`src/rtl/sensor_front_end_if.sv`:
```
// Bus between the sensor front end and its environment.
// The environment drives the strobe, raw inputs and fault clear; the block returns the conditioned levels.
interface sensor_front_end_if #(
    parameter int NUM_CH = 3
);
    logic              tick;
    logic [NUM_CH-1:0] sensor_raw;
    logic              clear_fault;
    logic [NUM_CH-1:0] sensor_level;
    logic [NUM_CH-1:0] sensor_pulse;
    logic [NUM_CH-1:0] stuck_fault;
    logic              fault_any;

    modport master (
        output tick, sensor_raw, clear_fault,
        input  sensor_level, sensor_pulse, stuck_fault, fault_any
    );

    modport slave (
        input  tick, sensor_raw, clear_fault,
        output sensor_level, sensor_pulse, stuck_fault, fault_any
    );
endinterface

```
`src/rtl/sensor_front_end.sv`:
```
// Per-channel synchronizer, tick-based debouncer, rising-edge pulse and stuck-high detector
// for the raw stress-sensor inputs; all timing is counted in 1 kHz tick strobes.
module sensor_front_end #(
    parameter int NUM_CH         = 3,
    parameter int DEBOUNCE_TICKS = 20,
    parameter int STUCK_TICKS    = 5000
) (
    input  logic                clk,
    input  logic                reset,
    sensor_front_end_if.slave   bus
);
    localparam int DB_W = $clog2(DEBOUNCE_TICKS + 1);
    localparam int ST_W = $clog2(STUCK_TICKS + 1);
    localparam logic [DB_W-1:0] DB_LAST = DB_W'(DEBOUNCE_TICKS - 1);
    localparam logic [ST_W-1:0] ST_MAX  = ST_W'(STUCK_TICKS);

    logic [NUM_CH-1:0] sync_meta_r;
    logic [NUM_CH-1:0] sync_r;
    logic [NUM_CH-1:0] level_r;
    logic [NUM_CH-1:0] level_d_r;
    logic [NUM_CH-1:0] pulse_r;
    logic [NUM_CH-1:0] fault_r;
    logic [DB_W-1:0]   db_cnt_r [NUM_CH];
    logic [ST_W-1:0]   st_cnt_r [NUM_CH];

    logic [NUM_CH-1:0] level_nxt_s;
    logic [NUM_CH-1:0] fault_nxt_s;
    logic [DB_W-1:0]   db_cnt_nxt_s [NUM_CH];
    logic [ST_W-1:0]   st_cnt_nxt_s [NUM_CH];

    // Debounce: level follows sync only after DEBOUNCE_TICKS consecutive disagreeing ticks.
    always_comb begin
        level_nxt_s = level_r;
        for (int i = 0; i < NUM_CH; i++) begin
            db_cnt_nxt_s[i] = db_cnt_r[i];
            if (bus.tick) begin
                if (sync_r[i] == level_r[i]) begin
                    db_cnt_nxt_s[i] = {DB_W{1'b0}};
                end else if (db_cnt_r[i] == DB_LAST) begin
                    level_nxt_s[i]  = sync_r[i];
                    db_cnt_nxt_s[i] = {DB_W{1'b0}};
                end else begin
                    db_cnt_nxt_s[i] = db_cnt_r[i] + DB_W'(1);
                end
            end else begin
                db_cnt_nxt_s[i] = db_cnt_r[i];
            end
        end
    end

    // Stuck-high detection; a clear or a falling level resets the count and drops the fault in the same update.
    always_comb begin
        fault_nxt_s = fault_r;
        for (int i = 0; i < NUM_CH; i++) begin
            st_cnt_nxt_s[i] = st_cnt_r[i];
            if (bus.clear_fault) begin
                st_cnt_nxt_s[i] = {ST_W{1'b0}};
                fault_nxt_s[i]  = 1'b0;
            end else if (!level_nxt_s[i]) begin
                st_cnt_nxt_s[i] = {ST_W{1'b0}};
                fault_nxt_s[i]  = 1'b0;
            end else begin
                fault_nxt_s[i] = fault_r[i] | (st_cnt_r[i] == ST_MAX);
                if (bus.tick && level_r[i] && (st_cnt_r[i] != ST_MAX)) begin
                    st_cnt_nxt_s[i] = st_cnt_r[i] + ST_W'(1);
                end else begin
                    st_cnt_nxt_s[i] = st_cnt_r[i];
                end
            end
        end
    end

    // State and output registers; reset aborts any pending debounce or stuck count.
    always_ff @(posedge clk or posedge reset) begin
        if (reset) begin
            sync_meta_r <= {NUM_CH{1'b0}};
            sync_r      <= {NUM_CH{1'b0}};
            level_r     <= {NUM_CH{1'b0}};
            level_d_r   <= {NUM_CH{1'b0}};
            pulse_r     <= {NUM_CH{1'b0}};
            fault_r     <= {NUM_CH{1'b0}};
            for (int i = 0; i < NUM_CH; i++) begin
                db_cnt_r[i] <= {DB_W{1'b0}};
                st_cnt_r[i] <= {ST_W{1'b0}};
            end
        end else begin
            sync_meta_r <= bus.sensor_raw;
            sync_r      <= sync_meta_r;
            level_r     <= level_nxt_s;
            level_d_r   <= level_r;
            // Pulse is registered from the already-registered level, so it trails the level rise by one clk.
            pulse_r     <= level_r & ~level_d_r;
            fault_r     <= fault_nxt_s;
            for (int i = 0; i < NUM_CH; i++) begin
                db_cnt_r[i] <= db_cnt_nxt_s[i];
                st_cnt_r[i] <= st_cnt_nxt_s[i];
            end
        end
    end

    assign bus.sensor_level = level_r;
    assign bus.sensor_pulse = pulse_r;
    assign bus.stuck_fault  = fault_r;
    assign bus.fault_any    = |fault_r;

endmodule

```
`src/flat_wrapper.sv`:
```
// flat-port wrapper written by rule: the top's interface ports become plain ports
module sensor_front_end_flat 
#(
    parameter int NUM_CH         = 3,
    parameter int DEBOUNCE_TICKS = 20,
    parameter int STUCK_TICKS    = 5000
)
  (clk, reset, bus_tick, bus_sensor_raw, bus_clear_fault, bus_sensor_level, bus_sensor_pulse, bus_stuck_fault, bus_fault_any);
  sensor_front_end_if #(.NUM_CH(NUM_CH)) bus_i ();
  input  logic clk;
  input  logic reset;
  input wire logic [$bits(bus_i.tick)-1:0] bus_tick;
  input wire logic [$bits(bus_i.sensor_raw)-1:0] bus_sensor_raw;
  input wire logic [$bits(bus_i.clear_fault)-1:0] bus_clear_fault;
  output wire logic [$bits(bus_i.sensor_level)-1:0] bus_sensor_level;
  output wire logic [$bits(bus_i.sensor_pulse)-1:0] bus_sensor_pulse;
  output wire logic [$bits(bus_i.stuck_fault)-1:0] bus_stuck_fault;
  output wire logic [$bits(bus_i.fault_any)-1:0] bus_fault_any;
  assign bus_i.tick = bus_tick;
  assign bus_i.sensor_raw = bus_sensor_raw;
  assign bus_i.clear_fault = bus_clear_fault;
  assign bus_sensor_level = bus_i.sensor_level;
  assign bus_sensor_pulse = bus_i.sensor_pulse;
  assign bus_stuck_fault = bus_i.stuck_fault;
  assign bus_fault_any = bus_i.fault_any;
  sensor_front_end #(.NUM_CH(NUM_CH), .DEBOUNCE_TICKS(DEBOUNCE_TICKS), .STUCK_TICKS(STUCK_TICKS)) u_core (.clk(clk), .reset(reset), .bus(bus_i));
endmodule
```
`config.mk`:
```
export PLATFORM = asap7
export DESIGN_NAME = sensor_front_end_flat
export DESIGN_NICKNAME = d
export VERILOG_FILES = /design/src/rtl/sensor_front_end_if.sv /design/src/rtl/sensor_front_end.sv /design/src/flat_wrapper.sv
export SDC_FILE = /design/constraint.sdc
export NUM_CORES = 1
export LEC_CHECK = 0
export ABC_AREA = 1
export BUFFER_PORTS_ARGS = -buffer_cell BUFx3_ASAP7_75t_R
export CAP_MARGIN = 5
export CELL_PAD_IN_SITES_DETAIL_PLACEMENT = 1
export CELL_PAD_IN_SITES_GLOBAL_PLACEMENT = 1
export CORE_ASPECT_RATIO = 1.5
export CORE_MARGIN = 1.5
export CORE_UTILIZATION = 51
export CORNER = TC
export CTS_CLUSTER_SIZE = 28
export DETAILED_ROUTE_END_ITERATION = 10
export HOLD_SLACK_MARGIN = 15.0
export PLACE_DENSITY_LB_ADDON = 0.1
export SETUP_SLACK_MARGIN = 50.0
export SKIP_CTS_REPAIR_TIMING = 1
export SYNTH_ARGS = -nofsm -noshare
export SYNTH_HDL_FRONTEND = slang
export SYNTH_SLANG_ARGS = --single-unit
```
`constraint.sdc`:
```
# times in ps, capacitances in fF
create_clock -name clk -period 305 [get_ports clk]
set_clock_uncertainty 10 [all_clocks]
set_input_delay 15.25 -clock clk [delete_from_list [all_inputs] [get_ports clk]]
set_output_delay 15.25 -clock clk [all_outputs]
set_load 5 [all_outputs]
```
Word level (Yosys, flattened, before mapping)
Index checks and enable logic that the tools add are counted.

Input bits: 7. Register bits: 72. Word-level logic and storage cells: 75. Output and inout bits: 10.

Reduce and logical (&&, ||, !) cells: 7. Bitwise logic cells: 5. Equal/unequal tests: 15. Add/sub/neg operators: 6. Multiplexer cells: 30.

Operators by type and width (count): $mux 13 (9); $add 13x1->13 const B (3); $eq 13x13->1 const B (3); $ne 13x13->1 const B (3); $mux 5 (6); $add 5x1->5 const B (3); $eq 5x5->1 const B (3); $mux 1 (15); $ne 3x3->1 const B (3); $logic_and 1x1->1 (6); $and 3x3->3 (1); $eq 1x1->1 (3); $not 3->3 (1); $or 1x1->1 (3); $reduce_or 3->1 (1).

Longest topological paths before layout
Gate-level depths: netlist of run 1.

Depth after elaboration: 6. Depth in mapped cells: 9. Mapped depth without buffers: 9.

Worst setup path after synthesis of run 1
Ideal clock, no wire load.

Kind: register to register. Start point: register u_core.db_cnt_r[5] (netlist bit). End point: register u_core.st_cnt_r[18] (netlist bit). Period minus slack after synthesis: 279.1 ps. Path slack: 25.9 ps. Cell stages (with the launch flop): 9. Required time: 269.7 ps. Buffers on the path: 1. Arrival time: 243.8 ps. Setup time: 25.3 ps. Path through: DFFASRHQNx1 -> NOR2x2 -> AND2x4 -> NAND2x2 -> NAND2x2 -> AOI21x1 -> BUFx6f -> OAI21x1 -> AOI21x1.

Cells in the longest elaborated chain, start to end: 6. Elaborated cells between the ends (all ways): 7. Those cells by class: 2 x eq/ne; 5 x mux.

Ends and longest elaborated chain: start, declared (line sensor_front_end.sv:23) `logic [DB_W-1:0] db_cnt_r [NUM_CH];`; start signal, assigned by index (line sensor_front_end.sv:83) `db_cnt_r[i] <= {DB_W{1'b0}};`; start signal, assigned by index (line sensor_front_end.sv:95) `db_cnt_r[i] <= db_cnt_nxt_s[i];`; $eq 5x5->1 (*) (line sensor_front_end.sv:39) `end else if (db_cnt_r[i] == DB_LAST) begin`; $mux 1 (*) (line sensor_front_end.sv:39); $mux 1 (*) (line sensor_front_end.sv:37) `if (sync_r[i] == level_r[i]) begin`; $mux 1 (*) (line sensor_front_end.sv:36) `if (bus.tick) begin`; $mux 13 (line sensor_front_end.sv:59) `end else if (!level_nxt_s[i]) begin`; $mux 13 (line sensor_front_end.sv:56) `if (bus.clear_fault) begin`; end signal, assigned by index (line sensor_front_end.sv:84) `st_cnt_r[i] <= {ST_W{1'b0}};`; end signal, assigned by index (line sensor_front_end.sv:96) `st_cnt_r[i] <= st_cnt_nxt_s[i];`; end, declared (line sensor_front_end.sv:24) `logic [ST_W-1:0] st_cnt_r [NUM_CH];`.

Every way passes the cells marked *; elsewhere a longest branch is shown, timed or not. A chain may end at the register's enable or synchronous reset.

Worst setup path after layout of run 1
Start point: register u_core.st_cnt_r[38] (netlist bit). End point: register u_core.st_cnt_r[34] (netlist bit).

Cells in the longest elaborated chain, start to end: 3.

Ends and longest elaborated chain: $ne 13x13->1 (line sensor_front_end.sv:64) `if (bus.tick && level_r[i] && (st_cnt_r[i] != ST_MAX)) begin`; $logic_and 1x1->1 (line sensor_front_end.sv:64); $ne 3x3->1 (no line).

No other way between the ends.

==> results.toml, run 1 <==
[cts]
cts.sinks = 72
cts_tree = "done"
cts.clk_slew.worst_paths_ps = 23
insertion_delay_ps = 63
htree_levels = 3
cts_root_buf = "BUFx4"
clock_path_buffers = 2
numCtsBuffers = 9

[placed_design]
dpl_cell_area_um2 = 71.3
place_ws_ps = 22.3
dp_cells = 647
gp_congestion = 0.526
dp_hpwl_um = 819
io_buffer_count = 16

[floorplan]
initial_core_util_pct = 52.3
ios = 17
num_rows = 49
fp.dieArea_um2 = 198
core_um2 = 119
dieHeight_um = 16.5
die_x_um = 12.0

[route]
drcViolationCount = 0
avgRoutedWirePerCell_um = 1.74
drt_wl_total_mm = 1.29
ant_nets = 0
drt_iter0_drc = 61
drt_pass1_iterations = 2
vias_per_cell = 5.84
num_vias = 4335

[power_and_ir_drop]
p_leak_nw = 67.3
power.total_mw = 0.510
ir_worst_vdd_uv = 2280
power_density_nw_per_um2 = 6300

[final_layout]
layout.cells.non_filler = 742
area_growth_pct = 30.6
design_area_um2 = 81.0
final_layout_size_suffix_gt1_share_pct = 35.2
n_antenna_cell = 0
final_nets = 648

[run_status]
status = "completed"

[sta]
tightest_slew_ps = 128
rsz0062_at_grt = "yes"
finalSetupViolCount = 0
finalSetupTns_ps = 0
hold_viol = 0
maxSlewViolCount = 0
maxSlewHeadroom_pct = 60.1
setup_slack_ps = 36.3
fmax_mhz = 3720
fin_crit_ps = 269
period_share_pct = 88.1

[logic_synthesis]
synth-seq-cells = 72
async_flop_share_pct = 100
synth_area_per_cell_um2 = 0.140
synth_top_area_cell = "DFFASRHQNx1"
ys_seq_area_share_pct = 44.0
ys.flop_type = "DFFASRHQNx1"
yosysTopAreaCellShare_pct = 44.0
synth_cell_type_count = 33
ys_warn_count = 1
synth_area_leaders = "DFFASRHQNx1 44%, NOR2x1 7.2%, NAND2x1 6.3%"
postSynthCellCount = 444
synth_common_cells = "74 x INVx1, 72 x DFFASRHQNx1, 51 x NOR2x1, 45 x NAND2x1, 31 x AND2x2"
yosysMostFrequentCell = "INVx1"
syn_area_um2 = 62.1

[global_routing]
track_usage_pct = 6.80
grt_pass1_wl_mm = 1.79
grt_overflow = 0
grt_pass1_vias = 4003
grt_max_degree = 45

[worst_setup_path]
worstPathRequired_ps = 341
cpMaxStageDelayCell = "DFFASRHQNx1"
critPathMostFrequentCell = "NOR2x1"
arrival_ps = 304
critPathMaxFanout = 5
critPathLaunchType = "flop"
end_kind = "flop"
path_cells = "NOR2x1 -> NAND3x1 -> NOR2x1 -> AOI21x1 -> NAND2x1 -> AND2x2 -> NOR2x1"
cpPeakStageDelay_ps = 74
crit_type = "flop to flop"

[min_path]
hp-class = "input pin to asynchronous set/reset pin"

[run]
max-cap-violations = 0
-- layout by cell type, fill, tap and decap left out, types with 6 or more instances in the layout --
master	netlist	layout
AOI21x1	21	22
INVx2	3	11
BUFx6f	2	7
AO21x1	8	8
NAND3x1	15	13
NOR3x1	6	6
NAND2x1	45	44
BUFx4	0	9
BUFx3	1	87
AND3x1	27	25
OAI21x1	28	28
NOR2x1	51	48
NOR2x2	5	8
OA21x2	8	8
XOR2x2	6	6
AND2x4	4	11
BUFx2	3	27
NAND2x2	7	8
AND2x2	31	24
DFFASRHQNx1	72	72
INVx1	74	66
TIEHIx1	1	72
-- power by group --
part,internal [mW],leakage (nW),switching (mW),total (mW)
Sequential,0.192,10.6,0.0147,0.206
Combinational,0.0554,54.7,0.0633,0.119
Clock,0.0921,1.93,0.0930,0.185
-- metal layers --
layer	global-route usage (%)	up-vias	routed length (um)
M5	1.88	0	18
M2	13.0	2467	447
M1	-	1715	-
M7	0	-	0
M4	1.67	19	63
M3	16.1	134	763
M6	0	0	0
-- per-stage QoR --
step | util (%) | hold WS, ps
6_report | 68.3 | 16.1
5_1_grt | 68.3 | 16.8
4_1_cts | 61.5 | -60.6
3_5_place_dp | 60.1 | 9.40
3_3_place_gp | 60.1 | 9.31
2_1_floorplan | - | -5.13
-- final cells by class --
cell class	count	area, um2
tie cells	72	3.15
well taps	98	2.86
fillers	924	37.6
inverters	79	3.67
repair buffers	120	10.7
clock buffers	14	1.59
multi-input cells	287	31.8
flip-flops and latches	72	27.3
-- state kept, by name (all words and copies together) (netlist names) --
| signal | flops |
|---|---|
| u_core.bus.sensor_pulse | 3 |
| u_core.sync_meta_r | 3 |
| u_core.level_d_r | 3 |
| u_core.db_cnt_r | 15 |
| u_core.sync_r | 3 |
| u_core.bus.sensor_level | 3 |
| u_core.st_cnt_r | 39 |
| u_core.bus.stuck_fault | 3 |
-- logic make-up (layout without fill, tap and decap cells) --
kind of cell,count (synthesis),count (layout),synth area share [%]
AND/OR/NAND/NOR,204,204,33.3
AO/OA/AOI/OAI,73,74,13.7
other,1,72,0.0705
buffers and inverters,85,213,6.70
flip-flops,72,72,44.0
XOR/XNOR,9,9,2.33
-- worst paths after layout --
path / startpoint / slack (ps) / cells past startpoint / endpoint
setup / recovery: u_core.st_cnt_r[38]$_DFFE_PP0P_ / 36 / 7 / u_core.st_cnt_r[34]$_DFFE_PP0P_
hold / removal: reset / 16 / 6 / u_core.sync_meta_r[1]$_DFF_PP0_
setup reg to reg: u_core.st_cnt_r[38]$_DFFE_PP0P_ / 36 / 7 / u_core.st_cnt_r[34]$_DFFE_PP0P_
hold reg to reg: u_core.sync_meta_r[1]$_DFF_PP0_ / 37 / 1 / u_core.sync_r[1]$_DFF_PP0_
max in group asynchronous: reset / 210 / 6 / u_core.db_cnt_r[3]$_DFFE_PP0P_
min in group clk: bus_tick / 19 / 5 / u_core.db_cnt_r[4]$_DFFE_PP0P_
-- critical path: cells and delay by family (launching register included) --
family,cells,cell delay (ps)
AOI/OAI and AO/OA,1,36
DFF,1,74
and+or+nand+nor,6,129
Power figures use the tool's default switching activity.
==> inputs of run 2 (changes only) <==
--- a/config.mk
+++ b/config.mk
@@ -8,17 +8,15 @@
 export ABC_AREA = 1
 export BUFFER_PORTS_ARGS = -buffer_cell BUFx3_ASAP7_75t_R
 export CAP_MARGIN = 5
-export CELL_PAD_IN_SITES_DETAIL_PLACEMENT = 1
-export CELL_PAD_IN_SITES_GLOBAL_PLACEMENT = 1
 export CORE_ASPECT_RATIO = 1.5
 export CORE_MARGIN = 1.5
-export CORE_UTILIZATION = 51
+export CORE_UTILIZATION = 61
 export CORNER = TC
 export CTS_CLUSTER_SIZE = 28
 export DETAILED_ROUTE_END_ITERATION = 10
 export HOLD_SLACK_MARGIN = 15.0
 export PLACE_DENSITY_LB_ADDON = 0.1
-export SETUP_SLACK_MARGIN = 50.0
+export SETUP_SLACK_MARGIN = 30.0
 export SKIP_CTS_REPAIR_TIMING = 1
 export SYNTH_ARGS = -nofsm -noshare
 export SYNTH_HDL_FRONTEND = slang
==> run 2 against run 1 <==
Die area down 13%; critical path depth up 1; core utilization up 8.5 points; fmax up 0.53%; via count down 5.7%; sequential share of layout area up 1.9 points; the run now ends with hold timing unresolved; largest cell class unchanged; combinational power down 11%.
==> results.toml, run 2 (synthesized netlist as in run 1, its figures left out) <==
[worst_setup_path]
worstPathRequired_ps = 340
arrival_ps = 302
cpMaxStageDelayCell = "DFFASRHQNx1"
path_cells = "NOR2x2 -> AND2x4 -> NAND2x2 -> NAND2x2 -> AOI21x1 -> BUFx3 -> OAI21x1 -> NOR2x2"
reg2reg_depth = 8
cpPeakStageDelay_ps = 72
critPathLaunchType = "flop"
crit_type = "flop to flop"
end_kind = "flop"
critPathMaxFanout = 6

[route]
drt_wl_total_um = 980
num_vias = 4089
vias_per_cell = 5.82
drcViolationCount = 0
avgRoutedWirePerCell_um = 1.39
ant_nets = 0
drt_pass1_iterations = 2
drt_iter0_drc = 99

[power_and_ir_drop]
power_density_nw_per_um2 = 6420
p_leak_nw = 58.6
ir_worst_vdd_uv = 2600

[floorplan]
dieHeight_um = 15.4
fp.dieArea_um2 = 172
core_um2 = 99.7
initial_core_util_pct = 62.2
num_rows = 45
die_x_um = 11.2
ios = 17

[final_layout]
area_growth_pct = 23.5
final_layout_size_suffix_gt1_share_pct = 30.2
top_register = "u_core.st_cnt_r"
fillers = 492
fin_util_pct = 76.9
final_cell_mix = "72 x INVx1, 72 x DFFASRHQNx1, 72 x TIEHIx1, 55 x BUFx3, 49 x NOR2x1"
largest_reg_flops = 39
reg_top3 = "u_core.st_cnt_r (39), u_core.db_cnt_r (15)"
n_antenna_cell = 0
final_nets = 615

[global_routing]
grt_overflow = 0
grt_pass1_vias = 3865
grtUsagem3_pct = 16.0
track_usage_pct = 6.90
grt_max_degree = 56
grt_use_m2_pct = 13.8
m4_usage_pct = 1.62
busiest_layer = "M3"
grt_pass1_wl_mm = 1.59

[cts]
htree_levels = 3
insertion_delay_ps = 64
cts.clk_slew.worst_paths_ps = 26
cts_tree = "done"
clock_path_buffers = 2
cts.sinks = 72
cts_root_buf = "BUFx4"
numCtsBuffers = 9

[sta]
tightest_slew_ps = 107
maxSlewHeadroom_pct = 66.4
finalSetupViolCount = 0
fin_crit_ps = 267
maxSlewViolCount = 0
setup_slack_ps = 37.8
finalSetupTns_ps = 0
rsz0062_at_grt = "yes"
hold_viol = 18
holdWs_ps = -4.23
period_share_pct = 87.6
fmax_mhz = 3740

[min_path]
min_path_cells = 4
hp-class = "input pin to flop"

[placed_design]
gp_congestion = 0.539
dp_hpwl_um = 712
place_ws_ps = 19.4
io_buffer_count = 16

[run]
max-cap-violations = 0

[run_status]
status = "finished, violations left"
failed_checks = "hold timing"
[run 2: area by class of cell]
| class | count | area (um2) | area share (%) |
|---|---|---|---|
| tie cells | 72 | 3.15 | 4.11 |
| repair buffers | 87 | 7.58 | 9.89 |
| well taps | 90 | 2.62 | 3.42 |
| clock buffers | 10 | 1.09 | 1.43 |
| multi-input cells | 287 | 30.8 | 40.2 |
| flip-flops and latches | 72 | 27.3 | 35.6 |
| clock inverters | 6 | 0.525 | 0.685 |
| inverters | 79 | 3.59 | 4.68 |
[run 2: worst paths after layout]
kind	from	to	slack, ps
setup / recovery	u_core.db_cnt_r[5]$_DFFE_PP0P_	u_core.st_cnt_r[21]$_DFFE_PP0P_	38
hold / removal	bus_clear_fault	u_core.st_cnt_r[15]$_DFFE_PP0P_	-4
setup reg to reg	u_core.db_cnt_r[5]$_DFFE_PP0P_	u_core.st_cnt_r[21]$_DFFE_PP0P_	38
hold reg to reg	u_core.sync_meta_r[0]$_DFF_PP0_	u_core.sync_r[0]$_DFF_PP0_	34
max in group asynchronous	reset	u_core.st_cnt_r[32]$_DFFE_PP0P_	229
min in group asynchronous	reset	u_core.st_cnt_r[37]$_DFFE_PP0P_	15
[run 2: routing by layer]
metal | up-vias | routed length, um
M1 | 1652 | -
M2 | 2248 | 335
M3 | 172 | 560
M4 | 17 | 66
M5 | 0 | 18
M6 | 0 | 0
M7 | - | 0
[run 2: per-stage QoR]
step           cells  hold slack [ps]  instance area [um2]  total power, mW
3_5_place_dp     636             9.37                 70.5            0.301
6_report         703            -4.23                 76.7            0.492
2_1_floorplan    515            -5.13                 65.2            0.286
4_1_cts          652            -62.2                 72.1            0.478
5_1_grt          703            -4.03                 76.7            0.510
3_3_place_gp     636             9.33                 70.5            0.300
[run 2: worst max-delay path, delay by kind of cell (launching register included)]
| family | cells | cell delay, ps |
|---|---|---|
| AOI/OAI and AO/OA | 2 | 47 |
| buffers and inverters | 1 | 35 |
| DFF | 1 | 72 |
| and+or+nand+nor | 5 | 82 |
[run 2: power breakdown]
group	switching [mW]	total [mW]	internal (mW)
Sequential	0.0147	0.206	0.191
Combinational	0.0571	0.106	0.0491
Clock	0.106	0.180	0.0739
==> inputs of run 3 (changes only) <==
--- a/config.mk
+++ b/config.mk
@@ -15,6 +15,7 @@
 export CTS_CLUSTER_SIZE = 28
 export DETAILED_ROUTE_END_ITERATION = 10
 export HOLD_SLACK_MARGIN = 15.0
+export MAX_ROUTING_LAYER = M5
 export PLACE_DENSITY_LB_ADDON = 0.1
 export SETUP_SLACK_MARGIN = 30.0
 export SKIP_CTS_REPAIR_TIMING = 1
==> run 3 against run 2 <==
The flow now finishes without violations; non-clock buffer count fell by 2; clock power rose by 12%; wire length rose by 5.2%; critical path depth did not move; clock-buffer cell count rose by 3; core utilization fell by 0.13 points; combinational power fell by 4%; die area did not move; largest power group unchanged; critical path type unchanged.
==> results.toml, run 3 (synthesized netlist as in run 1, its figures left out) <==
[run_status]
status = "completed"

[min_path]
hp-class = "input pin to flop"
holdCritStartpoint = "bus_sensor_raw[1]"

[sta]
rsz0062_at_grt = "yes"
setup_slack_ps = 35.9
fmax_mhz = 3720
maxSlewHeadroom_pct = 54.0
period_share_pct = 88.2
finalSetupTns_ps = 0
hold_viol = 0
fin_crit_ps = 269
holdWs_ps = 24.6
maxSlewViolCount = 0
tightest_slew_ps = 147
finalSetupViolCount = 0

[worst_setup_path]
end_kind = "flop"
critPathLaunchType = "flop"
critPathMostFrequentCell = "NAND2x2"
cp-endpoint = "u_core.st_cnt_r[25]$_DFFE_PP0P_"
crit_cells = 8
cpMaxStageDelayCell = "DFFASRHQNx1"
cpPeakStageDelay_ps = 76
critPathLaunch = "u_core.db_cnt_r[6]$_DFFE_PP0P_"
r2r_slack_ps = 36
arrival_ps = 304
crit_type = "flop to flop"
critical-path-top-delay-family = "simple AND/OR/NAND/NOR gates"
r2r_end = "u_core.st_cnt_r[25]$_DFFE_PP0P_"
cp_num_buf_inv = 1
path_cells = "NOR2x2 -> AND2x4 -> NAND2x2 -> NAND2x2 -> AOI21x1 -> BUFx6f -> AND2x2 -> OAI21x1"
r2r-start = "u_core.db_cnt_r[6]$_DFFE_PP0P_"
critPathMaxFanout = 6
reg2reg_depth = 8
worstPathRequired_ps = 340

[cts]
cts_root_buf = "BUFx4"
clock_path_buffers = 2
insertion_delay_ps = 64
cts.sinks = 72
cts_tree = "done"
numCtsBuffers = 9
htree_levels = 3
cts.clk_slew.worst_paths_ps = 23

[placed_design]
dp_cells = 637
place_ws_ps = 16.2
dpl_cell_area_um2 = 70.6
dp_hpwl_um = 748
gp_congestion = 0.579
io_buffer_count = 16

[final_layout]
fin_util_pct = 76.7
n_antenna_cell = 0
area_growth_pct = 23.3
largest_reg_flops = 39
reg_top3 = "u_core.st_cnt_r (39), u_core.db_cnt_r (15)"
fillers = 507
layout.cells.non_filler = 701
final_layout_size_suffix_gt1_share_pct = 30.0
final_nets = 613
final_cell_mix = "72 x INVx1, 72 x DFFASRHQNx1, 72 x TIEHIx1, 53 x BUFx3, 50 x NOR2x1"
design_area_um2 = 76.5
top_register = "u_core.st_cnt_r"

[floorplan]
core_um2 = 99.7
initial_core_util_pct = 62.2
fp.dieArea_um2 = 172
ios = 17
num_rows = 45
dieHeight_um = 15.4
die_x_um = 11.2

[route]
ant_nets = 0
avgRoutedWirePerCell_um = 1.47
dr_wl_m4_um = 72
wl_m2_um = 346
m3_length_um = 594
drcViolationCount = 0
vias_per_cell = 5.88
drt_wl_total_mm = 1.03
drt_pass1_iterations = 2
num_vias = 4123
drt_iter0_drc = 50

[power_and_ir_drop]
power.total_mw = 0.509
power_density_nw_per_um2 = 6660
p_leak_nw = 57.8
ir_worst_vdd_uv = 2880

[global_routing]
grt_overflow = 0
grt_pass1_wl_mm = 1.66
grt_pass1_vias = 3857
track_usage_pct = 9.65
grt_max_degree = 35

[run]
max-cap-violations = 0
[run 3: cell types whose count changed in the layout (fill, tap and decap cells not counted), moves of 2 or more]
cell | previous run | this run
BUFx10 | 0 | 3
BUFx2 | 26 | 29
BUFx3 | 55 | 53
BUFx6f | 6 | 4
INVx5 | 2 | 0
[run 3: where the power goes]
part	total [mW]	leakage, nW	internal, mW	switching (mW)
Clock	0.202	2.34	0.101	0.100
Combinational	0.102	44.9	0.0453	0.0567
Sequential	0.206	10.6	0.192	0.0142
Total	0.509	57.8	0.338	0.171
[run 3: tightest hold or removal path, delay by kind of cell]
kind                   cells  cell delay, ps
buffers and inverters      6              99
[run 3: routing by layer]
metal	track usage, %	vias up	part of all wire (%)
M4	1.95	20	7.0
M2	14.6	2302	34
M3	16.9	153	58
M1	-	1648	-
M6	-	0	0
M5	2.28	0	1.7
M7	-	-	0
[run 3: how the worst min path moves through the flow]
| stage | end | slack, ps | cells after the start |
|---|---|---|---|
| floorplan | u_core.sync_meta_r[0]$_DFF_PP0_ | -5 | 0 |
| CTS | u_core.sync_meta_r[1]$_DFF_PP0_ | -63 | 1 |
| global placement | u_core.sync_meta_r[2]$_DFF_PP0_ | 9 | 1 |
| finish | u_core.sync_meta_r[1]$_DFF_PP0_ | 25 | 6 |
| detailed placement | u_core.sync_meta_r[0]$_DFF_PP0_ | 9 | 1 |
| global route | u_core.sync_meta_r[1]$_DFF_PP0_ | 19 | 6 |
[run 3: final cells by class]
| cell class | instances | area, um2 | area share, % |
|---|---|---|---|
| sequential | 72 | 27.3 | 35.7 |
| tap | 90 | 2.62 | 3.43 |
| multi-input combinational | 287 | 30.8 | 40.2 |
| timing repair buffer | 85 | 7.26 | 9.49 |
| clock buffer | 13 | 1.60 | 2.10 |
| clock inverter | 3 | 0.248 | 0.324 |
| tie | 72 | 3.15 | 4.12 |
| inverter | 79 | 3.59 | 4.69 |
